$ cat src/rtl/cpu_pkg.sv
`default_nettype none
// ============================================================================
//  Module      : cpu_pkg
//  Description : Shared definitions for the 16-bit CPU core. Holds the word
//                and opcode widths, the opcode values, the sequencer state
//                encoding, the opcode-class record and a helper that extracts
//                the opcode field from an instruction word.
//  Revision    : 1.0  initial release
// ============================================================================
package cpu_pkg;

    localparam int WORD_W = 16;
    localparam int OP_W   = 7;

    // Opcode values (instr[15:9]). Values not listed here decode as nop.
    localparam logic [OP_W-1:0] OP_NOP = 7'h00;
    localparam logic [OP_W-1:0] OP_MOV = 7'h01;
    localparam logic [OP_W-1:0] OP_LDD = 7'h02;
    localparam logic [OP_W-1:0] OP_LDO = 7'h03;
    localparam logic [OP_W-1:0] OP_LDI = 7'h04;
    localparam logic [OP_W-1:0] OP_STD = 7'h05;
    localparam logic [OP_W-1:0] OP_STO = 7'h06;
    localparam logic [OP_W-1:0] OP_ADD = 7'h07;
    localparam logic [OP_W-1:0] OP_ADI = 7'h08;
    localparam logic [OP_W-1:0] OP_SUB = 7'h09;
    localparam logic [OP_W-1:0] OP_AND = 7'h0A;
    localparam logic [OP_W-1:0] OP_OR  = 7'h0B;
    localparam logic [OP_W-1:0] OP_CMP = 7'h0C;
    localparam logic [OP_W-1:0] OP_CMI = 7'h0D;
    localparam logic [OP_W-1:0] OP_JMP = 7'h0E;

    // Sequencer state encoding, 2 bits wide.
    typedef enum logic [1:0] {
        ST_FETCH     = 2'd0,
        ST_FETCH_IMM = 2'd1,
        ST_MEM       = 2'd2,
        ST_EXEC      = 2'd3
    } state_e;

    // Per-opcode control class.
    typedef struct packed {
        logic two_word;
        logic is_load;
        logic is_store;
    } op_class_t;

    function automatic logic [OP_W-1:0] opcode_of(input logic [WORD_W-1:0] word);
        return word[WORD_W-1 -: OP_W];
    endfunction

endpackage
`default_nettype wire

$ cat src/rtl/cpu_sequencer_op_class.sv
`default_nettype none
// ============================================================================
//  Module      : op_class
//  Description : Purely combinational opcode classifier. Maps a 7-bit opcode
//                to {two_word, is_load, is_store}. Shared by the sequencer,
//                the instruction decoder and any future tracer.
//  Ports       : opcode_i  [6:0]  opcode field of an instruction word
//                class_o          class record (op_class_t)
//  Revision    : 1.0  initial release
// ============================================================================
module op_class
    import cpu_pkg::*;
(
    input  logic [OP_W-1:0] opcode_i,
    output op_class_t       class_o
);

    always_comb begin
        class_o = '0;
        case (opcode_i)
            OP_LDD, OP_LDO: begin
                class_o.two_word = 1'b1;
                class_o.is_load  = 1'b1;
            end
            OP_STD, OP_STO: begin
                class_o.two_word = 1'b1;
                class_o.is_store = 1'b1;
            end
            OP_LDI, OP_ADI, OP_CMI, OP_JMP: begin
                class_o.two_word = 1'b1;
            end
            // Every other opcode, defined or not, is a single-word instruction.
            default: ;
        endcase
    end

endmodule
`default_nettype wire

$ cat src/rtl/cpu_sequencer.sv
`default_nettype none
// ============================================================================
//  Module      : cpu_sequencer
//  Description : Multi-cycle control sequencer for the 16-bit CPU core. Owns
//                the single shared memory port and steps every instruction
//                through FETCH, optional FETCH_IMM, optional MEM and EXEC.
//                Holds the IR, the immediate register and the load-data
//                register, and emits the one-cycle commit strobe that
//                qualifies all architectural writes in the datapath.
//  Ports       : clk            core clock, rising edge
//                rst_n          synchronous reset, active low
//                run_i          allows the start of a new instruction fetch
//                pc_i           current PC value
//                alu_out_i      ALU result, data address for loads/stores
//                reg_r_data_i   register-file right port, store data
//                mem_rdata_i    memory read data (valid with mem_ack_i)
//                mem_ack_i      memory completes the current request
//                mem_req_o      memory request
//                mem_we_o       1 = write, 0 = read
//                mem_addr_o     memory address
//                mem_wdata_o    memory write data (0 outside MEM)
//                instr_o        instruction register
//                imm_o          immediate register
//                ld_data_o      registered load data
//                pc_adv_o       PC += 1 after word 0 of a two-word instr
//                commit_o       one-cycle execute strobe
//                busy_o         state != FETCH or a request is pending
//  Revision    : 1.0  initial release
// ============================================================================
module cpu_sequencer
    import cpu_pkg::*;
(
    input  logic              clk,
    input  logic              rst_n,
    input  logic              run_i,
    input  logic [WORD_W-1:0] pc_i,
    input  logic [WORD_W-1:0] alu_out_i,
    input  logic [WORD_W-1:0] reg_r_data_i,
    input  logic [WORD_W-1:0] mem_rdata_i,
    input  logic              mem_ack_i,
    output logic              mem_req_o,
    output logic              mem_we_o,
    output logic [WORD_W-1:0] mem_addr_o,
    output logic [WORD_W-1:0] mem_wdata_o,
    output logic [WORD_W-1:0] instr_o,
    output logic [WORD_W-1:0] imm_o,
    output logic [WORD_W-1:0] ld_data_o,
    output logic              pc_adv_o,
    output logic              commit_o,
    output logic              busy_o
);

    state_e            state_q, state_d;
    logic [WORD_W-1:0] instr_q, instr_d;
    logic [WORD_W-1:0] imm_q,   imm_d;
    logic [WORD_W-1:0] ld_data_q, ld_data_d;

    op_class_t fetch_cls;   // class of the word on the read bus (FETCH only)
    op_class_t ir_cls;      // class of the instruction held in IR
    logic      xfer;        // request accepted by memory this cycle

    // ------------------------------------------------------------------------
    // Classification. During FETCH the branch decision must be made from the
    // word arriving on the bus since IR is only loaded at the end of the cycle;
    // in all later states IR is the source. Two instances keep the bus-control
    // path (IR-based) free of any dependency on mem_rdata.
    // ------------------------------------------------------------------------
    op_class u_cls_fetch (
        .opcode_i (opcode_of(mem_rdata_i)),
        .class_o  (fetch_cls)
    );

    op_class u_cls_ir (
        .opcode_i (opcode_of(instr_q)),
        .class_o  (ir_cls)
    );

    // ------------------------------------------------------------------------
    // Memory port. Everything here comes from state, IR and registered
    // datapath inputs, so the request stays stable through wait states.
    // mem_req is gated by rst_n so an outstanding request is dropped in the
    // very cycle reset is applied.
    // ------------------------------------------------------------------------
    always_comb begin
        mem_req_o   = 1'b0;
        mem_we_o    = 1'b0;
        mem_addr_o  = pc_i;
        mem_wdata_o = '0;
        case (state_q)
            ST_FETCH: begin
                mem_req_o = run_i;
            end
            ST_FETCH_IMM: begin
                // PC has already been advanced by pc_adv in FETCH.
                mem_req_o = 1'b1;
            end
            ST_MEM: begin
                mem_req_o   = 1'b1;
                mem_we_o    = ir_cls.is_store;
                mem_addr_o  = alu_out_i;
                mem_wdata_o = reg_r_data_i;
            end
            default: ;
        endcase
        if (!rst_n) begin
            mem_req_o = 1'b0;
            mem_we_o  = 1'b0;
        end
    end

    // An ack with no request is meaningless and is ignored here.
    assign xfer = mem_req_o & mem_ack_i;

    // ------------------------------------------------------------------------
    // Next-state and strobe logic.
    // ------------------------------------------------------------------------
    always_comb begin
        state_d   = state_q;
        instr_d   = instr_q;
        imm_d     = imm_q;
        ld_data_d = ld_data_q;
        pc_adv_o  = 1'b0;
        commit_o  = 1'b0;
        case (state_q)
            ST_FETCH: begin
                if (xfer) begin
                    instr_d = mem_rdata_i;
                    if (fetch_cls.two_word) begin
                        pc_adv_o = 1'b1;
                        state_d  = ST_FETCH_IMM;
                    end else begin
                        state_d  = ST_EXEC;
                    end
                end
            end
            ST_FETCH_IMM: begin
                if (xfer) begin
                    imm_d = mem_rdata_i;
                    if (ir_cls.is_load || ir_cls.is_store) begin
                        state_d = ST_MEM;
                    end else begin
                        state_d = ST_EXEC;
                    end
                end
            end
            ST_MEM: begin
                if (xfer) begin
                    if (ir_cls.is_load) begin
                        ld_data_d = mem_rdata_i;
                    end
                    state_d = ST_EXEC;
                end
            end
            ST_EXEC: begin
                commit_o = 1'b1;
                state_d  = ST_FETCH;
            end
            default: begin
                state_d = ST_FETCH;
            end
        endcase
        // No strobe may escape while reset is being applied.
        if (!rst_n) begin
            pc_adv_o = 1'b0;
            commit_o = 1'b0;
        end
    end

    // ------------------------------------------------------------------------
    // State register.
    // ------------------------------------------------------------------------
    always_ff @(posedge clk) begin
        if (!rst_n) begin
            state_q   <= ST_FETCH;
            instr_q   <= '0;
            imm_q     <= '0;
            ld_data_q <= '0;
        end else begin
            state_q   <= state_d;
            instr_q   <= instr_d;
            imm_q     <= imm_d;
            ld_data_q <= ld_data_d;
        end
    end

    assign instr_o   = instr_q;
    assign imm_o     = imm_q;
    assign ld_data_o = ld_data_q;
    assign busy_o    = (state_q != ST_FETCH) || mem_req_o;

endmodule
`default_nettype wire

$ cat config.mk
export PLATFORM = asap7
export DESIGN_NAME = cpu_sequencer
export DESIGN_NICKNAME = d
export VERILOG_FILES = /design/src/rtl/cpu_pkg.sv /design/src/rtl/cpu_sequencer_op_class.sv /design/src/rtl/cpu_sequencer.sv
export SDC_FILE = /design/constraint.sdc
export NUM_CORES = 1
export LEC_CHECK = 0
export ABC_AREA = 1
export BUFFER_PORTS_ARGS = -buffer_cell BUFx2_ASAP7_75t_R
export CAP_MARGIN = 20
export CORE_AREA = 1 1 12.1 12.3
export CORNER = TC
export DETAILED_ROUTE_END_ITERATION = 7
export DIE_AREA = 0 0 13.1 13.3
export GPL_ROUTABILITY_DRIVEN = 0
export PLACE_DENSITY = 0.67
export SLEW_MARGIN = 20
export SYNTH_ARGS = -nofsm -noshare
export SYNTH_HDL_FRONTEND = slang
export SYNTH_SLANG_ARGS = --single-unit
$ cat constraint.sdc
# times in ps, capacitances in fF
create_clock -name clk -period 351 [get_ports clk]
set_input_delay 35.1 -clock clk [delete_from_list [all_inputs] [get_ports clk]]
set_output_delay 35.1 -clock clk [all_outputs]
set_load 1 [all_outputs]
==> metrics.txt, run 1 <==
Worst-Skew Late Latency 58 ps; total of flip-flops plus latches after synthesis 50; cell chain of the critical path BUFx10 > NAND2x2 > INVx2 > AND4x1 > BUFx2; synthesized netlist cell count 375; total I/O pin count 153; family with the most delay on the worst path buffers and inverters; share of total power in combinational logic 0.296; filler instances 645; worst hold stages 3; CTS H-Tree Depth 2; Max-Cap Viols 0; total of warnings raised by yosys 1; crit end category output pin; run status finished clean; die span in y 13.3 um; data required time of the worst path 316 ps; ranking of synthesized cells by area DFFHQNx1, NAND3x1, OAI21x1; proportion of total power due to net switching 0.322; setup slack, reg-to-reg 33 ps; grt total ovfl 0; standby leakage power 53.9 nW; Die X-Extent 13.1 um; cell type of the slowest stage on the worst timing path DFFHQNx2; detailed-route wire length 1.17 mm; class of the most critical setup path reg -> out; share of cells above drive strength 1 0.360; final count of negative-setup-slack endpoints 0; power per standard cell area 7100 nW/um^2; DR iter-0 viols 118; GRT Util Overall 0.0805; number of buffers inserted to repair setup after CTS 0; fin worst setup slack 20.1 ps; ANT nets after route 0; quantity of hold-fixing buffers added after cts 0; pin count of the biggest net entering global routing 55; worst hold slack 8.95 ps; Hold WC Path Type in -> reg; part of the total power dissipated in the clock network 0.297; total clock buffers created by CTS 5; maximum fanout along the worst path 54; sequential fraction of design power 0.407; growth of design area from synthesis to finish 26.9%; Post-CTS Resized 0; headroom to the max-slew limit 0.592; core area 123 sq um; clock tree from TritonCTS built; biggest cell delay along the critical path 67 ps; final HPWL from detailed placement 913 um; critical path launch point state_q[0]; top cell type's share of synthesized area 0.304; Worst Hold Launch mem_rdata_i[4]; cell internal pwr 293 uW; dpl ws 41.0 ps; CP arrival 296 ps; maximum clock frequency 3020 MHz; unrepaired setup endpoints after global routing no; DIE AREA 174 sq um; Worst-path clk slew 30 ps; wire length of the first global-routing pass 1.82 mm; vias in the first global route 3659; worst vdd rail ir drop 0.00250 V; net count after synthesis 443; portion of the post-synthesis area used by sequential elements 0.304; Final Skew 3.42 ps; total inserted antenna cells 0; post-synthesis cell type count 23; sum of negative setup slack 0 ps; number of max-slew violations in the final report 0; number of hold-slack violations in the final timing report 0; total vias in the final route 3882; final core utilization 0.497; Period Utilization, post-route 0.943; number of iterations in the first detailed-routing pass 2; reg2reg start state_q[0]; Hold Crit Endpoint imm_o[4]; clock root cell BUFx4; average footprint of a synthesized cell 0.128 sq um; Starting Density 0.392; placement row count 41; post-layout min period 331 ps; remaining design rule violation count 0; per-cell via count in the routed design 6.58; cell accounting for the most synthesized area DFFHQNx1; Critical path buffers and inverters 3; Netlist Area Pre-Place 48.0 sq um; Total Power Consumption 433 uW; reg2reg end instr_o[9]; CP startpoint kind register; count of cells along the worst register-to-register path 6; maximum number of buffers from clock root to sink 2; Worst Max-Slew Pin Slew 131 ps; post-detailed-route wirelength per cell 1.99 um; NumNets Final 575; count of buffers from port buffering 152; reported net switching power 139 uW; CTS Sinks 50
[cell type report]
type | count | area (sq um) | area share
clock buffers | 8 | 1.27 | 0.0208
inverters | 60 | 2.74 | 0.0450
multi-input cells | 229 | 27.6 | 0.454
flip-flops and latches | 50 | 14.6 | 0.240
well taps | 82 | 2.39 | 0.0393
repair buffers | 161 | 12.3 | 0.202
[routing by layer]
| layer | vias up | track usage | wire [um] | share of wire |
|---|---|---|---|---|
| M7 | - | 0 | 0 | 0 |
| M6 | 0 | 0 | 0 | 0 |
| M5 | 0 | 0.0355 | 81 | 0.069 |
| M4 | 94 | 0.0266 | 122 | 0.10 |
| M3 | 244 | 0.154 | 534 | 0.46 |
| M2 | 2041 | 0.180 | 433 | 0.37 |
| M1 | 1503 | - | - | - |
[logic make-up after synthesis]
| family | synth area share |
|---|---|
| AOI/OAI and AO/OA | 0.283 |
| and+or+nand+nor | 0.289 |
| buffers and inverters | 0.121 |
| DFF | 0.304 |
| xor gates and xnor gates | 0.00334 |
[stage by stage]
stage | instance area [sq um] | cells
5_1_grt | 60.9 | 590
6_report | 60.9 | 590
4_1_cts | 60.9 | 590
2_1_floorplan | 48.0 | 375
3_3_place_gp | 59.6 | 582
3_5_place_dp | 59.6 | 582
[cells in the mapped netlist]
master / n
BUFx3: 5
DFFHQNx1: 50
BUFx4f: 1
NOR3x1: 1
NAND3x1: 52
AND4x1: 1
OAI21x1: 53
INVx3: 2
BUFx6f: 4
NAND2x1: 4
NOR3x2: 2
NAND2x2: 3
BUFx2: 25
AO21x1: 18
INVx1: 55
NOR2x1: 8
AOI21x1: 50
INVx2: 3
OR3x1: 1
BUFx4: 1
NOR2x2: 1
XNOR2x2: 1
AND3x1: 34
[worst max-delay path by stage]
stage | to | slack (ps) | cells after the start
6_report | mem_we_o | 20 | 5
3_5_place_dp | instr_o[9] | 41 | 6
2_1_floorplan | ld_data_o[6] | 102 | 7
5_1_grt | mem_we_o | 6 | 5
3_3_place_gp | instr_o[12] | 44 | 6
4_1_cts | mem_we_o | 18 | 5
[layout by cell type (no fill, tap or decap)]
cell type / count
NAND2x2: 3
BUFx3: 4
NOR2x1: 8
BUFx4f: 1
AND3x1: 34
NAND3x1: 52
INVx2: 4
NOR3x2: 2
AOI21x1: 50
NOR3x1: 1
NOR2x2: 1
BUFx24: 1
BUFx4: 5
INVx1: 54
OAI21x1: 53
AND4x1: 1
INVx3: 2
AO21x1: 18
NAND2x1: 4
OR3x1: 1
BUFx2: 152
BUFx6f: 3
BUFx10: 3
DFFHQNx1: 49
DFFHQNx2: 1
XNOR2x2: 1
[sequential cells by signal (all words and copies together), names as in the netlist]
name       flops
imm_o         16
instr_o       16
ld_data_o     16
state_q        2
[worst reg2reg max path: cells and delay by family (launching register included)]
family,cells,stage delay (ps)
buf+inv,3,159
compound gates,1,14
simple gates,2,75
flops,1,67
[power groups by stage]
stage          Sequential, mW  Clock (mW)  Combinational, mW
6_report                0.176       0.128              0.128
5_1_grt                 0.176       0.133              0.135
4_1_cts                 0.176       0.129              0.129
3_5_place_dp            0.184           0              0.129
3_3_place_gp            0.184           0              0.128
2_1_floorplan           0.183           0             0.0909
No activity file was read; power rests on OpenSTA's default activity.
==> run 2: changes to the inputs <==
Clock period 351 ps to 320 ps, I/O delays scaled along.
==> run 2 against run 1 <==
Against the previous run:
- sequential cell count is the same
- sequential share of layout area grew 0.20 points
- critical path type unchanged
- first-iteration DRC count shrank 20%
- setup slack lost 15 ps
- final cell count grew 0.17%
- critical path depth is the same
- largest cell class unchanged
- clock power shrank 21%
- power grew 0.51%
==> metrics.txt, run 2 (synthesized netlist as in run 1, its figures left out) <==
number of max-slew violations in the final report 0; fin worst setup slack 5.17 ps; share of total power in combinational logic 0.318; maximum fanout along the worst path 5; cell internal pwr 283 uW; filler instances 667; final design area excluding fillers 60.5 sq um; wire length of the first global-routing pass 1.82 mm; setup slack, reg-to-reg 16 ps; biggest cell delay along the critical path 83 ps; total clock buffers created by CTS 5; Period Utilization, post-route 0.984; final HPWL from detailed placement 921 um; placement row count 41; detailed-route wire length 1.16 mm; quantity of hold-fixing buffers added after cts 0; dpl ws 33.8 ps; DR iter-0 viols 94; area after detailed placement 59.5 sq um; sequential fraction of design power 0.449; CTS H-Tree Depth 2; data required time of the worst path 288 ps; standby leakage power 53.0 nW; clock root cell BUFx4; worst vdd rail ir drop 0.00247 V; reg2reg start state_q[0]; maximum clock frequency 3180 MHz; CP arrival 283 ps; worst hold slack 4.38 ps; reg2reg end state_q[0]; proportion of total power due to net switching 0.350; core area 123 sq um; vias in the first global route 3748; DIE AREA 174 sq um; family with the most delay on the worst path flip-flops; grt total ovfl 0; Worst-path clk slew 28 ps; die span in y 13.3 um; ANT nets after route 0; M3 Wirelength 516 um; worst hold stages 3; headroom to the max-slew limit 0.567; share of cells above drive strength 1 0.363; final count of negative-setup-slack endpoints 0; NumNets Final 576; CP startpoint kind register; maximum number of buffers from clock root to sink 2; class of the most critical setup path reg -> out; post-detailed-route wirelength per cell 1.96 um; Worst-Skew Late Latency 58 ps; count of cells along the worst register-to-register path 6; remaining design rule violation count 0; CTS Sinks 50; unrepaired setup endpoints after global routing yes; crit end category output pin; growth of design area from synthesis to finish 26.0%; highest-count cells in the layout ignoring fill and taps BUFx2, INVx1, OAI21x1; Starting Density 0.392; count of buffers from port buffering 152; reported net switching power 152 uW; power per standard cell area 7190 nW/um^2; Worst Max-Slew Pin Slew 138 ps; cell chain of the critical path OAI21x1 > NOR3x2 > NAND2x1 > NOR3x1 > BUFx2; Final Skew 3.20 ps; number of iterations in the first detailed-routing pass 4; pin count of the biggest net entering global routing 50; clock tree from TritonCTS built; Worst Hold Launch rst_n; part of the total power dissipated in the clock network 0.233; M4 wire length 124 um; M2 WL 432 um; final core utilization 0.493; Max-Cap Viols 0; cell type of the slowest stage on the worst timing path DFFHQNx2; Hold Crit Endpoint state_q[1]; total I/O pin count 153; number of hold-slack violations in the final timing report 0; Hold WC Path Type in -> reg; Critical path buffers and inverters 1; GRT Util Overall 0.0804; Die X-Extent 13.1 um; total vias in the final route 3815; most common cell after layout, fill and taps aside BUFx2; total inserted antenna cells 0; run status finished clean; per-cell via count in the routed design 6.46; post-layout min period 315 ps
-- run 2: changes by cell type in the layout (fill, tap and decap cells not counted), sizes merged --
| cell | change |
|---|---|
| INV | +1 |
-- run 2: power by group through the flow --
stage	combinational [mW]	sequential (mW)	clock, mW
CTS	0.139	0.195	0.102
floorplan	0.0997	0.201	0
detailed placement	0.139	0.203	0
finish	0.138	0.195	0.101
global route	0.145	0.195	0.108
global placement	0.138	0.203	0
-- run 2: what timing repair did --
item / 4_1_cts / 5_1_grt
setup buffers: 0 / 0
endpoints found under the setup margin: 16 / 17
gates resized for setup: 3 / 3
-- run 2: worst reg2reg max path, stage delays in order (launching register included) --
cell and delay (ps):
DFFHQNx2 83, BUFx3 48, NAND3x1 34, NAND3x1 15, BUFx6f 37, AO21x1 67, NOR2x1 12
-- run 2: worst max path at each step --
stage	startpoint	endpoint	cells after the start
floorplan	instr_o[10]	ld_data_o[6]	7
global placement	state_q[0]	state_q[0]	6
detailed placement	state_q[1]	instr_o[1]	5
CTS	state_q[1]	mem_addr_o[14]	5
global route	state_q[1]	pc_adv_o	5
finish	state_q[1]	pc_adv_o	5
-- run 2: cell type report --
cell class / instances / area, sq um / area share
clock inverters: 1 / 0.117 / 0.00193
repair buffers: 162 / 12.3 / 0.203
clock buffers: 7 / 0.700 / 0.0116
well taps: 82 / 2.39 / 0.0395
multi-input cells: 229 / 27.6 / 0.457
inverters: 60 / 2.74 / 0.0453
flip-flops and latches: 50 / 14.6 / 0.242
-- run 2: metal layers --
layer	GRT usage	part of all wire	vias to the layer above
M1	-	-	1505
M2	0.181	0.37	1976
M3	0.150	0.44	248
M4	0.0283	0.11	86
M5	0.0366	0.075	0
M6	0	0	0
M7	0	0	-
-- run 2: per-stage QoR --
step	setup TNS, ps	cells	power [mW]
detailed placement	0	583	0.342
global route	-5.96	591	0.448
finish	0	591	0.435
CTS	0	591	0.437
floorplan	0	375	0.301
global placement	0	583	0.341
==> run 3: changes to the inputs <==
Settings changed: BUFFER_PORTS_ARGS -buffer_cell BUFx2_ASAP7_75t_R to -buffer_cell BUFx4_ASAP7_75t_R, CORE_AREA 1 1 12.1 12.3 to 1 1 13.8 10.8, CTS_CLUSTER_DIAMETER from default to 15, DIE_AREA 0 0 13.1 13.3 to 0 0 14.8 11.8, PLACE_DENSITY 0.67 to 0.68.
==> run 3 against run 2 <==
Against the previous run:
- via count increased by 1.0%
- utilization grew 3.3 points
- register-to-register slack improved by 4 ps
- largest cell class unchanged
- highest routed layer unchanged
- non-clock buffer count is 5 higher
- global-route usage rose by 0.45 points
- critical endpoint unchanged
- power rose by 7.0%
==> metrics.txt, run 3 (synthesized netlist as in run 1, its figures left out) <==
run status finished clean; total clock buffers created by CTS 5; headroom to the max-slew limit 0.493; number of max-slew violations in the final report 0; Worst Hold Launch rst_n; Die X-Extent 14.8 um; Max-Cap Viols 0; remaining design rule violation count 0; reg2reg start state_q[0]; post-layout min period 309 ps; wire length of the first global-routing pass 1.88 mm; count of buffers from port buffering 152; per-cell via count in the routed design 6.58; CTS Sinks 50; M4 wire length 128 um; maximum clock frequency 3240 MHz; clock root cell BUFx4; pin count of the biggest net entering global routing 50; vias in the first global route 3810; class of the most critical setup path reg -> out; total I/O pin count 153; Worst-Skew Late Latency 59 ps; Hold Crit Endpoint state_q[1]; total inserted antenna cells 0; CP arrival 277 ps; CP startpoint kind register; grt total ovfl 0; Period Utilization, post-route 0.965; placement row count 36; M3 Wirelength 508 um; GRT Util Overall 0.0849; clock tree from TritonCTS built; maximum number of buffers from clock root to sink 2; total vias in the final route 3855; Final Skew 3.25 ps; Worst Max-Slew Pin Slew 162 ps; post-detailed-route wirelength per cell 2.04 um; DIE AREA 175 sq um; worst hold stages 3; final count of negative-setup-slack endpoints 0; Worst-path clk slew 27 ps; number of iterations in the first detailed-routing pass 3; NumNets Final 581; DR iter-0 viols 85; ANT nets after route 0; reg2reg end imm_o[8]; maximum fanout along the worst path 11; Hold WC Path Type in -> reg; worst vdd rail ir drop 0.00202 V; share of cells above drive strength 1 0.372; power per standard cell area 7140 nW/um^2; setup slack, reg-to-reg 20 ps; core area 124 sq um; critical path launch point state_q[0]; standby leakage power 64.4 nW; fin worst setup slack 11.3 ps; data required time of the worst path 288 ps; die span in y 11.8 um; Total Power Consumption 465 uW; detailed-route wire length 1.19 mm; final HPWL from detailed placement 935 um; most common cell after layout, fill and taps aside BUFx4; M2 WL 455 um; highest-count cells in the layout ignoring fill and taps BUFx4, INVx1, OAI21x1; dpl ws 32.8 ps; number of hold-slack violations in the final timing report 0; growth of design area from synthesis to finish 35.8%; crit end category output pin; CTS H-Tree Depth 2; count of cells along the worst register-to-register path 7; Starting Density 0.387
## run 3: cell types whose count changed in the layout (fill, tap and decap cells not counted), sizes merged
cell	delta
BUF	+6
INV	-1
## run 3: critical path, stage by stage, from the launching register on
cell	delay, ps
DFFHQNx2	79
BUFx3	43
AND3x1	33
OAI21x1	17
NOR3x1	17
BUFx4	26
## run 3: report_power, final
part	leakage, nW	internal (mW)	switching (mW)
Sequential	11.1	0.191	0.00342
Combinational	52.2	0.0739	0.0882
Clock	1.11	0.0503	0.0583
## run 3: how the worst max path moves through the flow
stage                              end  slack [ps]
after floorplan           ld_data_o[6]          71
after global placement      instr_o[8]          37
after detailed placement   instr_o[15]          33
after CTS                     pc_adv_o          -3
after global routing          pc_adv_o        -0.3
final                         pc_adv_o          11
## run 3: final cells by class
class	count	area, sq um
repair buffers	167	17.1
multi-input cells	229	27.7
inverters	60	2.74
flip-flops and latches	50	14.6
clock buffers	8	0.904
fillers	690	58.7
well taps	72	2.10
## run 3: repair_timing
action	CTS	global route
setup buffers	0	6
setup endpoints to repair	18	19
endpoints found under the hold margin	0	0
gates cloned	0	0
hold buffers	0	0
pin swaps	0	1
gates resized for setup	4	4
## run 3: through the flow
step | util | setup TNS (ps) | hold WS, ps | cells | cell area, sq um
floorplan | - | 0 | 43.8 | 375 | 48.0
global placement | 0.513 | 0 | 63.0 | 572 | 63.5
detailed placement | 0.513 | 0 | 63.5 | 572 | 63.5
CTS | 0.521 | -3.42 | 4.32 | 580 | 64.5
global route | 0.526 | -0.299 | 4.09 | 586 | 65.2
finish | 0.526 | 0 | 5.46 | 586 | 65.2
## run 3: per-layer routing
layer,GRT usage,share of wire
M7,0,0
M6,0,0
M5,0.0335,0.085
M3,0.149,0.43
M4,0.0394,0.11
M2,0.197,0.38
